--- src/rtl/stage_if_prefetch.sv ---
// Instruction fetch stage: req/ack memory port, prefetch FIFO and registered IF/ID outputs.
// Handles redirect flush with in-flight response discard and halts fetch after a memory fault.

module stage_if_prefetch_chk (
   input logic        clk,
   input logic        rst,
   input logic        push,
   input logic        full,
   input logic        mem_req,
   input logic        mem_ack,
   input logic [31:0] mem_addr
);

   a_no_push_full: assert property (@(posedge clk) disable iff (rst) !(push && full));

   a_req_stable: assert property (@(posedge clk) disable iff (rst)
      (mem_req && !mem_ack) |=> (mem_req && $stable(mem_addr)));

endmodule

module stage_if_prefetch #(
   parameter int unsigned DEPTH        = 4,
   parameter logic [31:0] STARTUP_ADDR = 32'hBFC0_0000,
   parameter int unsigned EXC_WIDTH    = 5
) (
   input  logic                 clk,
   input  logic                 rst,
   input  logic                 stall,
   input  logic                 clear,
   input  logic                 jmp_flag,
   input  logic [31:0]          jmp_dest,
   output logic                 mem_req,
   output logic [31:0]          mem_addr,
   input  logic                 mem_ack,
   input  logic [31:0]          mem_data,
   input  logic [EXC_WIDTH-1:0] mem_exc_code,
   output logic                 id_valid,
   output logic [31:0]          id_instr,
   output logic [31:0]          id_next_pc,
   output logic [EXC_WIDTH-1:0] id_exc_code,
   output logic [31:0]          id_exc_addr
);

   localparam int unsigned PW = $clog2(DEPTH);
   localparam int unsigned CW = PW + 1;
   localparam logic [CW-1:0] DEPTH_C    = CW'(DEPTH);
   localparam logic [CW-1:0] CNT_ZERO_C = {CW{1'b0}};
   localparam logic [CW-1:0] CNT_ONE_C  = CW'(1'b1);
   localparam logic [PW-1:0] PTR_ZERO_C = {PW{1'b0}};
   localparam logic [PW-1:0] PTR_ONE_C  = PW'(1'b1);
   localparam logic [EXC_WIDTH-1:0] EC_NONE = {EXC_WIDTH{1'b0}};

   typedef struct packed {
      logic [31:0]          instr;
      logic [31:0]          next_pc;
      logic [EXC_WIDTH-1:0] exc;
      logic [31:0]          addr;
   } entry_t;

   localparam entry_t ENTRY_ZERO_C = '{instr: 32'h0, next_pc: 32'h0, exc: EC_NONE, addr: 32'h0};

   entry_t          fifo_r [DEPTH];
   logic [PW-1:0]   wr_ptr_r;
   logic [PW-1:0]   rd_ptr_r;
   logic [CW-1:0]   count_r;
   logic [CW-1:0]   count_nxt_s;
   logic [31:0]     pc_r;
   logic [31:0]     req_addr_r;
   logic            outstanding_r;
   logic            drop_r;
   logic            halted_r;
   entry_t          out_r;
   logic            out_valid_r;

   logic            empty_s;
   logic            full_s;
   logic            mem_req_s;
   logic [31:0]     mem_addr_s;
   logic            ack_s;
   logic            push_s;
   logic            fault_s;
   logic            avail_s;
   logic            consume_s;
   logic            fifo_wr_s;
   logic            fifo_rd_s;
   entry_t          new_entry_s;
   entry_t          head_s;

   assign empty_s    = (count_r == CNT_ZERO_C);
   assign full_s     = (count_r == DEPTH_C);
   // A live request keeps its address, even across a redirect, until acknowledged.
   assign mem_addr_s = outstanding_r ? req_addr_r : pc_r;
   assign mem_req_s  = ~rst & (outstanding_r | (~halted_r & ~full_s));
   assign ack_s      = mem_req_s & mem_ack;
   assign push_s     = ack_s & ~drop_r & ~jmp_flag;
   assign fault_s    = (mem_exc_code != EC_NONE);
   // The incoming word counts as the head when the FIFO is empty, giving one-cycle fill latency.
   assign avail_s    = ~empty_s | push_s;
   assign consume_s  = ~stall & ~jmp_flag & avail_s;
   assign fifo_wr_s  = push_s & ~(empty_s & consume_s);
   assign fifo_rd_s  = consume_s & ~empty_s;

   // Build the entry for an accepted response and select the head seen by the output stage
   always_comb begin
      new_entry_s         = ENTRY_ZERO_C;
      new_entry_s.instr   = fault_s ? 32'h0 : mem_data;
      new_entry_s.next_pc = mem_addr_s + 32'd4;
      new_entry_s.exc     = mem_exc_code;
      new_entry_s.addr    = fault_s ? mem_addr_s : 32'h0;
      if (empty_s) begin
         head_s = new_entry_s;
      end else begin
         head_s = fifo_r[rd_ptr_r];
      end
   end

   // Occupancy update from this cycle's write and read
   always_comb begin
      count_nxt_s = count_r;
      case ({fifo_wr_s, fifo_rd_s})
         2'b10:   count_nxt_s = count_r + CNT_ONE_C;
         2'b01:   count_nxt_s = count_r - CNT_ONE_C;
         default: count_nxt_s = count_r;
      endcase
   end

   // Fetch control: pc, outstanding request, drop of a redirected response, fault halt
   always_ff @(posedge clk) begin
      if (rst) begin
         pc_r          <= STARTUP_ADDR;
         req_addr_r    <= STARTUP_ADDR;
         outstanding_r <= 1'b0;
         drop_r        <= 1'b0;
         halted_r      <= 1'b0;
      end else begin
         outstanding_r <= mem_req_s & ~ack_s;
         req_addr_r    <= mem_addr_s;
         if (jmp_flag) begin
            pc_r     <= jmp_dest;
            halted_r <= 1'b0;
            drop_r   <= mem_req_s & ~ack_s;
         end else if (ack_s) begin
            drop_r <= 1'b0;
            if (!drop_r) begin
               pc_r <= mem_addr_s + 32'd4;
               if (fault_s) begin
                  halted_r <= 1'b1;
               end
            end
         end
      end
   end

   // FIFO pointers and occupancy; a redirect empties the queue
   always_ff @(posedge clk) begin
      if (rst || jmp_flag) begin
         wr_ptr_r <= PTR_ZERO_C;
         rd_ptr_r <= PTR_ZERO_C;
         count_r  <= CNT_ZERO_C;
      end else begin
         if (fifo_wr_s) begin
            wr_ptr_r <= wr_ptr_r + PTR_ONE_C;
         end
         if (fifo_rd_s) begin
            rd_ptr_r <= rd_ptr_r + PTR_ONE_C;
         end
         count_r <= count_nxt_s;
      end
   end

   // FIFO storage; contents are only read behind a valid count
   always_ff @(posedge clk) begin
      if (!rst && !jmp_flag && fifo_wr_s) begin
         fifo_r[wr_ptr_r] <= new_entry_s;
      end
   end

   // IF/ID output register: holds on stall, bubble on clear/redirect/empty
   always_ff @(posedge clk) begin
      if (rst) begin
         out_r       <= ENTRY_ZERO_C;
         out_valid_r <= 1'b0;
      end else if (!stall) begin
         if (consume_s && !clear) begin
            out_r       <= head_s;
            out_valid_r <= 1'b1;
         end else begin
            out_r       <= ENTRY_ZERO_C;
            out_valid_r <= 1'b0;
         end
      end
   end

   assign mem_req     = mem_req_s;
   assign mem_addr    = mem_addr_s;
   assign id_valid    = out_valid_r;
   assign id_instr    = out_r.instr;
   assign id_next_pc  = out_r.next_pc;
   assign id_exc_code = out_r.exc;
   assign id_exc_addr = out_r.addr;

   stage_if_prefetch_chk u_chk (
      .clk      (clk),
      .rst      (rst),
      .push     (fifo_wr_s),
      .full     (full_s),
      .mem_req  (mem_req_s),
      .mem_ack  (mem_ack),
      .mem_addr (mem_addr_s)
   );

endmodule

--- config.mk ---
export PLATFORM = asap7
export DESIGN_NAME = stage_if_prefetch
export DESIGN_NICKNAME = d
export VERILOG_FILES = /design/src/rtl/stage_if_prefetch.sv
export SDC_FILE = /design/constraint.sdc
export NUM_CORES = 1
export LEC_CHECK = 0
export ABC_AREA = 1
export BUFFER_PORTS_ARGS = -buffer_cell BUFx4_ASAP7_75t_R
export CORE_MARGIN = 1
export CORE_UTILIZATION = 41
export CORNER = TC
export CTS_CLUSTER_SIZE = 8
export DETAILED_ROUTE_END_ITERATION = 10
export SLEW_MARGIN = 30
export SYNTH_ARGS = -nofsm -noshare
export SYNTH_HDL_FRONTEND = slang
export SYNTH_SLANG_ARGS = --single-unit
export TNS_END_PERCENT = 10
--- constraint.sdc ---
# times in ps, capacitances in fF
create_clock -name clk -period 490 [get_ports clk]
set_input_delay 24.5 -clock clk [delete_from_list [all_inputs] [get_ports clk]]
set_output_delay 24.5 -clock clk [all_outputs]
set_load 2 [all_outputs]
==> results of run 1 <==
-- cells in the mapped netlist, drive strengths merged --
master	n
AO32	6
NOR2	560
OA21	33
OR2	2
OAI21	63
BUF	241
DFFHQN	582
AND4	1
OR3	7
AOI22	11
AOI21	177
AND3	18
NOR3	2
OA211	9
INV	203
NAND2	376
NAND3	3
XOR2	8
AND2	69
AO21	943
-- how the worst max path moves through the flow --
stage / cells past startpoint / endpoint / startpoint
6_report: 11 / id_next_pc[28]$_SDFFE_PP0N_ / outstanding_r$_SDFF_PP0_
5_1_grt: 13 / pc_r[19]$_SDFFE_PP0P_ / outstanding_r$_SDFF_PP0_
4_1_cts: 11 / pc_r[19]$_SDFFE_PP0P_ / outstanding_r$_SDFF_PP0_
3_5_place_dp: 11 / pc_r[28]$_SDFFE_PP1P_ / outstanding_r$_SDFF_PP0_
3_3_place_gp: 11 / pc_r[28]$_SDFFE_PP1P_ / outstanding_r$_SDFF_PP0_
2_1_floorplan: 12 / id_next_pc[28]$_SDFFE_PP0N_ / outstanding_r$_SDFF_PP0_
-- final cells by class --
type                            count  share of cell area (%)
Sequential cell                   582                    35.9
Multi-Input combinational cell   2288                    44.6
Inverter                          203                    1.91
Clock inverter                      5                   0.315
Timing Repair Buffer              480                    9.94
Tap cell                          291                    1.80
Clock buffer                       93                    5.52
-- where the power goes --
| part | total [mW] | internal (mW) | switching, mW |
|---|---|---|---|
| registers | 1.63 | 1.57 | 0.0588 |
| logic | 0.499 | 0.255 | 0.244 |
| clock network | 1.75 | 1.12 | 0.628 |
-- metal layers --
metal / vias to the layer above / global-route usage [%] / share of wire [%]
M7: - / 0 / 0
M6: 0 / 0 / 0
M5: 2 / 1.80 / 2.1
M4: 217 / 3.28 / 9.9
M3: 1359 / 19.4 / 44
M2: 16100 / 27.5 / 44
M1: 11500 / - / -
-- cells by family (layout without fill, tap and decap cells) --
group / count (synthesis) / after routing / synth area share, %
flip-flops: 582 / 582 / 41.6
AO/OA/AOI/OAI: 1242 / 1242 / 28.8
buffers and inverters: 444 / 781 / 6.73
XOR/XNOR: 8 / 8 / 0.315
AND/OR/NAND/NOR: 1038 / 1038 / 22.6
-- worst max-delay path, delay by kind of cell, from the launching register on --
family,cells,cell delay [ps]
buffers and inverters,1,48
flip-flops,1,93
AND/OR/NAND/NOR,7,199
AO/OA/AOI/OAI,3,72
-- registers in the layout, summed over array words and instances, names as in the netlist, named ones only --
register	count
fifo_r	404
id_exc_addr	32
id_instr	32
id_next_pc	32
pc_r	32
req_addr_r	32
id_exc_code	5
count_r	3
rd_ptr_r	2
wr_ptr_r	2
drop_r	1
halted_r	1
id_valid	1
outstanding_r	1
-- repair_timing --
action | CTS | global route
hold buffers | 198 | 0
setup endpoints to repair | 0 | 119
setup buffers | 0 | 0
hold endpoints to repair | 263 | 0
resized for setup | 0 | 1
==> results.md, run 1 <==
| Metric | This run |
|---|---|
| Capture instance of the worst register-to-register path | id_next_pc[28]$_SDFFE_PP0N_ |
| Worst path required time | 575 ps |
| Rows | 116 |
| Full die area | 1120 um2 |
| Post-synthesis cell count | 3314 |
| H-tree levels | 3 |
| Clock input transition at the sequential cells of the worst setup and hold paths | 11 ps |
| Final-report setup violation count | 0 |
| Type of the setup path with the least slack | reg -> reg |
| Antenna diodes | 0 |
| M3 Routed Length | 4.41 mm |
| Number of filler instances in the final layout | 5168 |
| Root buffer cell | BUFx8_ASAP7_75t_R |
| GRT Residual Overflow | 0 |
| Hold Startpoint | mem_data[7] |
| Placed instance area | 428 um2 |
| Total length of routed wires | 10.0 mm |
| Maximum ir drop on the vdd rail | 0.00316 V |
| Worst slack at placement | 54.4 ps |
| Maximum number of pins on one net before global-route repair | 107 |
| List of cells traversed by the critical path | BUFx24 -> NAND2x1 -> OAI21x1 -> NOR2x1 -> NAND2x1 -> NOR2x1 -> AND2x2 -> AND2x2 -> NOR2x1 -> OAI21x1 -> AOI21x1 |
| Sequential element share of the synthesized area | 41.6% |
| Peak fanout along the critical path | 68 |
| Critical path's largest stage delay | 93 ps |
| Cell accounting for the most synthesized area | DFFHQNx1_ASAP7_75t_R |
| Detailed placement HPWL | 6.60 mm |
| Clock buffer depth | 3 |
| Initial core utilization | 41.3% |
| Number of antenna-violating nets in the routed design | 0 |
| Average via count per standard cell | 7.38 |
| Leakage power figure | 462 nW |
| Most frequent standard cell in the layout excluding fill and tap cells | AO21x1_ASAP7_75t_R |
| Clock skew after layout | 11.2 ps |
| Horizontal extent of the die | 33.5 um |
| Total area of sequential cells | 170 um2 |
| I/O Buffers | 209 |
| Final weighted congestion of routability-driven global placement | 0.607 |
| Relative slew slack | 32.5% |
| Post-synth design cell area | 408 um2 |
| Post-route insts no fill | 3942 |
| Post-Synthesis Mean Instance Area | 0.123 um2 |
| PD cells | 8210 nW/um2 |
| Number of cells in the design after placement | 3641 |
| Sum of M4 wire segment lengths after detailed routing | 993 um |
| Global-route usage over all layers | 10.6% |
| Final Hold Slack | 9.64 ps |
| Top cells by area in the synthesized netlist | DFFHQNx1_ASAP7_75t_R 42%, AO21x1_ASAP7_75t_R 20%, NOR2x1_ASAP7_75t_R 12% |
| Number of buffers added by the clock tree synthesis step | 82 |
| Wire length on M2 | 4.43 mm |
| Die Ht | 33.5 um |
| Final Cycle Share | 98.3% |
| Total area of multi-input combinational cells | 211 um2 |
| Depth of the worst register-to-register path | 11 |
| Launching point of the worst reg2reg path | outstanding_r$_SDFF_PP0_ |
| Iteration count of the initial detailed-routing pass | 4 |
| Number of nets in the layout | 3712 |
| Nature of the critical path startpoint | flip-flop |
| DRC Markers | 0 |
| Data arrival time of the critical path | 567 ps |
| Number of max-slew violations in the final report | 0 |
| Number of global-route vias before repair | 26000 |
| Library cells used by synthesis | 27 |
| Run status | finished, final reports clean |
| Wire length of the first global-routing pass | 15.0 mm |
| Drt initial violations | 545 |
| Clock tree from TritonCTS | done |
| Worst Setup End Kind | flip-flop |
| Num Clock Sinks | 582 |
| Util after Layout | 47.9% |
| CP most frequent cell | NOR2x1_ASAP7_75t_R |
| Commonest non-fill, non-tap cells in the layout | 943 x AO21x1_ASAP7_75t_R, 579 x DFFHQNx1_ASAP7_75t_R, 554 x NOR2x1_ASAP7_75t_R, 368 x NAND2x1_ASAP7_75t_R, 208 x BUFx4_ASAP7_75t_R |
| Number of hold violations in the final report | 0 |
| Area overhead of the layout relative to synthesis | 15.9% |
| Summed area of non-filler cells in the final layout | 472 um2 |
| Post-DR wirelength/cell | 2.55 um |
| Setup TNS Final | 0 ps |
| Slowest cell on the critical path | DFFHQNx3_ASAP7_75t_R |
| Internal reg-to-reg setup slack | 8 ps |
| Number of top-level pins | 210 |
| Area inside the core boundary | 986 um2 |
| Min setup slack post-route | 8.34 ps |
| Terminating pin of the worst hold path | fifo_r[0][76]$_DFFE_PP_ |
| Clock Latency Late Sink | 105 ps |
| Transition time at the pin with the least slew margin | 216 ps |
| Worst hold path stage count | 5 |
| Final min period | 482 ps |
| # Max-Cap Violations | 0 |
| Register bit total from synthesis | 582 |
| Maximum clock rate | 2080 MHz |
| Share of post-route cells with drive strength above 1 | 19.7% |
| Vias after detailed routing | 29100 |
| Worst hold path class | in -> reg |
| Total power draw | 3.88 mW |
| Post-synth net total | 3389 |
| Unrepaired setup endpoints after global routing | false |
| Top-area cell type share of the netlist area | 41.6% |
| Number of warning messages in the yosys log | 1 |
No activity file was read; power rests on OpenSTA's default activity.
==> run 2, diff against run 1 <==
- BUFFER_PORTS_ARGS: -buffer_cell BUFx4_ASAP7_75t_R -> unset
- CAP_MARGIN: unset -> 20
- DONT_BUFFER_PORTS: unset -> 1
==> run 2 against run 1 <==
Against the previous run:
- the flow now finishes with violations (negative setup slack)
- non-clock buffer count decreased by 68
- wire length increased by 2.5%
- core utilization down 1.2 points
- largest power group unchanged
==> results.md, run 2 (synthesized netlist as in run 1, its figures left out) <==
| Metric | This run | Delta |
|---|---|---|
| Run status | finished, violations left |  |
| Failing checks | negative setup slack |  |
| Area inside the core boundary | 986 um2 | unchanged |
| Unrepaired setup endpoints after global routing | true |  |
| Transition time at the pin with the least slew margin | 223 ps | +7.40 ps |
| Hold Startpoint | mem_data[10] |  |
| Root buffer cell | BUFx8_ASAP7_75t_R |  |
| Total power draw | 3.86 mW | -0.43% |
| Flip-flop count of the largest register, all copies and words added | 404 | unchanged |
| Summed area of non-filler cells in the final layout | 460 um2 | -2.6% |
| Average via count per standard cell | 7.57 | +2.5% |
| Initial core utilization | 41.3% | unchanged |
| Data arrival time of the critical path | 603 ps | +36 ps |
| Full die area | 1120 um2 | unchanged |
| Final min period | 518 ps | +36.7 ps |
| Type of the setup path with the least slack | reg -> reg |  |
| Antenna diodes | 0 | unchanged |
| Number of hold violations in the final report | 0 | unchanged |
| Num Clock Sinks | 582 | unchanged |
| Total length of routed wires | 10.3 mm | +2.5% |
| Crit path launch | outstanding_r$_SDFF_PP0_ |  |
| Share of post-route cells with drive strength above 1 | 18.3% | -1.4 points |
| Sum of M4 wire segment lengths after detailed routing | 1.25 mm | +26% |
| I/O Buffers | 0 | -100% |
| Peak fanout along the critical path | 77 | +13% |
| Placed instance area | 406 um2 | -5.2% |
| Launching point of the worst reg2reg path | outstanding_r$_SDFF_PP0_ |  |
| Number of cells in the design after placement | 3433 | -5.7% |
| Clock input transition at the sequential cells of the worst setup and hold paths | 10 ps | about the same |
| Register name with the most flops | fifo_r |  |
| Nature of the critical path startpoint | flip-flop |  |
| Iteration count of the initial detailed-routing pass | 4 | unchanged |
| Number of top-level pins | 210 | unchanged |
| Clock buffer depth | 3 | unchanged |
| Detailed placement HPWL | 6.51 mm | -1.4% |
| Area overhead of the layout relative to synthesis | 12.9% |  |
| Util after Layout | 46.7% | -1.2 points |
| Clock skew after layout | 10.7 ps | -0.531 ps |
| Post-DR wirelength/cell | 2.66 um | +4.2% |
| Number of nets in the layout | 3644 | -1.8% |
| Final-report setup violation count | 64 | +64 |
| H-tree levels | 3 | unchanged |
| Maximum clock rate | 1930 MHz | -7.1% |
| Clock Latency Late Sink | 103 ps | -2 ps |
| Worst hold path class | in -> reg |  |
| Number of max-slew violations in the final report | 0 | unchanged |
| Rows | 116 | unchanged |
| Maximum ir drop on the vdd rail | 0.00340 V | +7.5% |
| Min setup slack post-route | -28.4 ps | -36.7 ps |
| Final Hold Slack | 5.17 ps | -4.47 ps |
| GRT Residual Overflow | 0 | unchanged |
| M3 Routed Length | 4.74 mm | +7.4% |
| Final Cycle Share | 106% | +7.5 points |
| Wire length on M2 | 4.05 mm | -8.6% |
| Commonest non-fill, non-tap cells in the layout | 943 x AO21x1_ASAP7_75t_R, 579 x DFFHQNx1_ASAP7_75t_R, 554 x NOR2x1_ASAP7_75t_R, 367 x NAND2x1_ASAP7_75t_R, 347 x BUFx2_ASAP7_75t_R |  |
| Horizontal extent of the die | 33.5 um | unchanged |
| Number of global-route vias before repair | 26700 | +3.0% |
| Maximum number of pins on one net before global-route repair | 143 | +34% |
| Number of buffers added by the clock tree synthesis step | 82 | unchanged |
| Drt initial violations | 513 | -5.9% |
| Vias after detailed routing | 29300 | +0.79% |
| # Max-Cap Violations | 0 | unchanged |
| PD cells | 8390 nW/um2 | +2.2% |
| Worst Setup End Kind | flip-flop |  |
| Global-route usage over all layers | 10.8% | +0.26 points |
| Leakage power figure | 435 nW | -5.9% |
| Most frequent standard cell in the layout excluding fill and tap cells | AO21x1_ASAP7_75t_R |  |
| Wire length of the first global-routing pass | 15.3 mm | +2.1% |
| Highest routing layer actually used | M6 |  |
| Post-route insts no fill | 3877 | -1.6% |
| Number of antenna-violating nets in the routed design | 0 | unchanged |
| Worst path required time | 574 ps | about the same |
| Relative slew slack | 30.2% | -2.3 points |
| Die Ht | 33.5 um | unchanged |
| Clock tree from TritonCTS | done |  |
| DRC Markers | 0 | unchanged |
| Final weighted congestion of routability-driven global placement | 0.590 | -2.8% |
run 2: final timing paths:
path	slack (ps)	depth (start not counted)	end
min reg2reg	57	1	halted_r$_SDFFE_PP0P_
max reg2reg	-28	11	pc_r[21]$_SDFFE_PP0P_
max	-28	11	pc_r[21]$_SDFFE_PP0P_
min	5	5	fifo_r[1][79]$_DFFE_PP_
run 2: through the flow:
stage          worst slack (ps)  TNS (ps)
5_1_grt                   -28.1      -563
6_report                  -28.4      -699
2_1_floorplan               129         0
3_3_place_gp               42.4         0
3_5_place_dp               44.9         0
4_1_cts                    21.4         0
run 2: timing repair:
action,4_1_cts,5_1_grt
hold endpoints to repair,315,44
endpoints found under the setup margin,0,21
hold buffers,331,4
setup buffers,0,3
run 2: metal layers:
metal  vias up  track usage (%)
M1       11300                -
M2       16100             25.7
M6           0            0.110
M7           -                0
M3        1672             21.0
M4         228             4.38
M5           6             1.88
run 2: final cells by class:
| class | count | area (um2) |
|---|---|---|
| Sequential cell | 582 | 170 |
| Timing Repair Buffer | 412 | 35.5 |
| Inverter | 203 | 9.03 |
| Fill cell | 4833 | 526 |
| Clock buffer | 98 | 26.4 |
| Multi-Input combinational cell | 2288 | 211 |
| Tap cell | 291 | 8.49 |
| Clock inverter | 3 | 0.437 |
run 2: report_power, final:
group          switching [mW]  internal (mW)
logic                   0.244          0.247
registers              0.0607           1.57
clock network           0.615           1.12
total                   0.920           2.94
run 2: critical path: stages (launching register included):
cell and delay, ps:
DFFHQNx3_ASAP7_75t_R 89, BUFx24_ASAP7_75t_R 45, OAI21x1_ASAP7_75t_R 74, NOR2x1_ASAP7_75t_R 30
AND2x2_ASAP7_75t_R 30, NAND2x1_ASAP7_75t_R 26, NOR2x2_ASAP7_75t_R 31, AND2x2_ASAP7_75t_R 31
NOR2x2_ASAP7_75t_R 22, NAND2x1_ASAP7_75t_R 18, AOI21x1_ASAP7_75t_R 14, BUFx2_ASAP7_75t_R 24
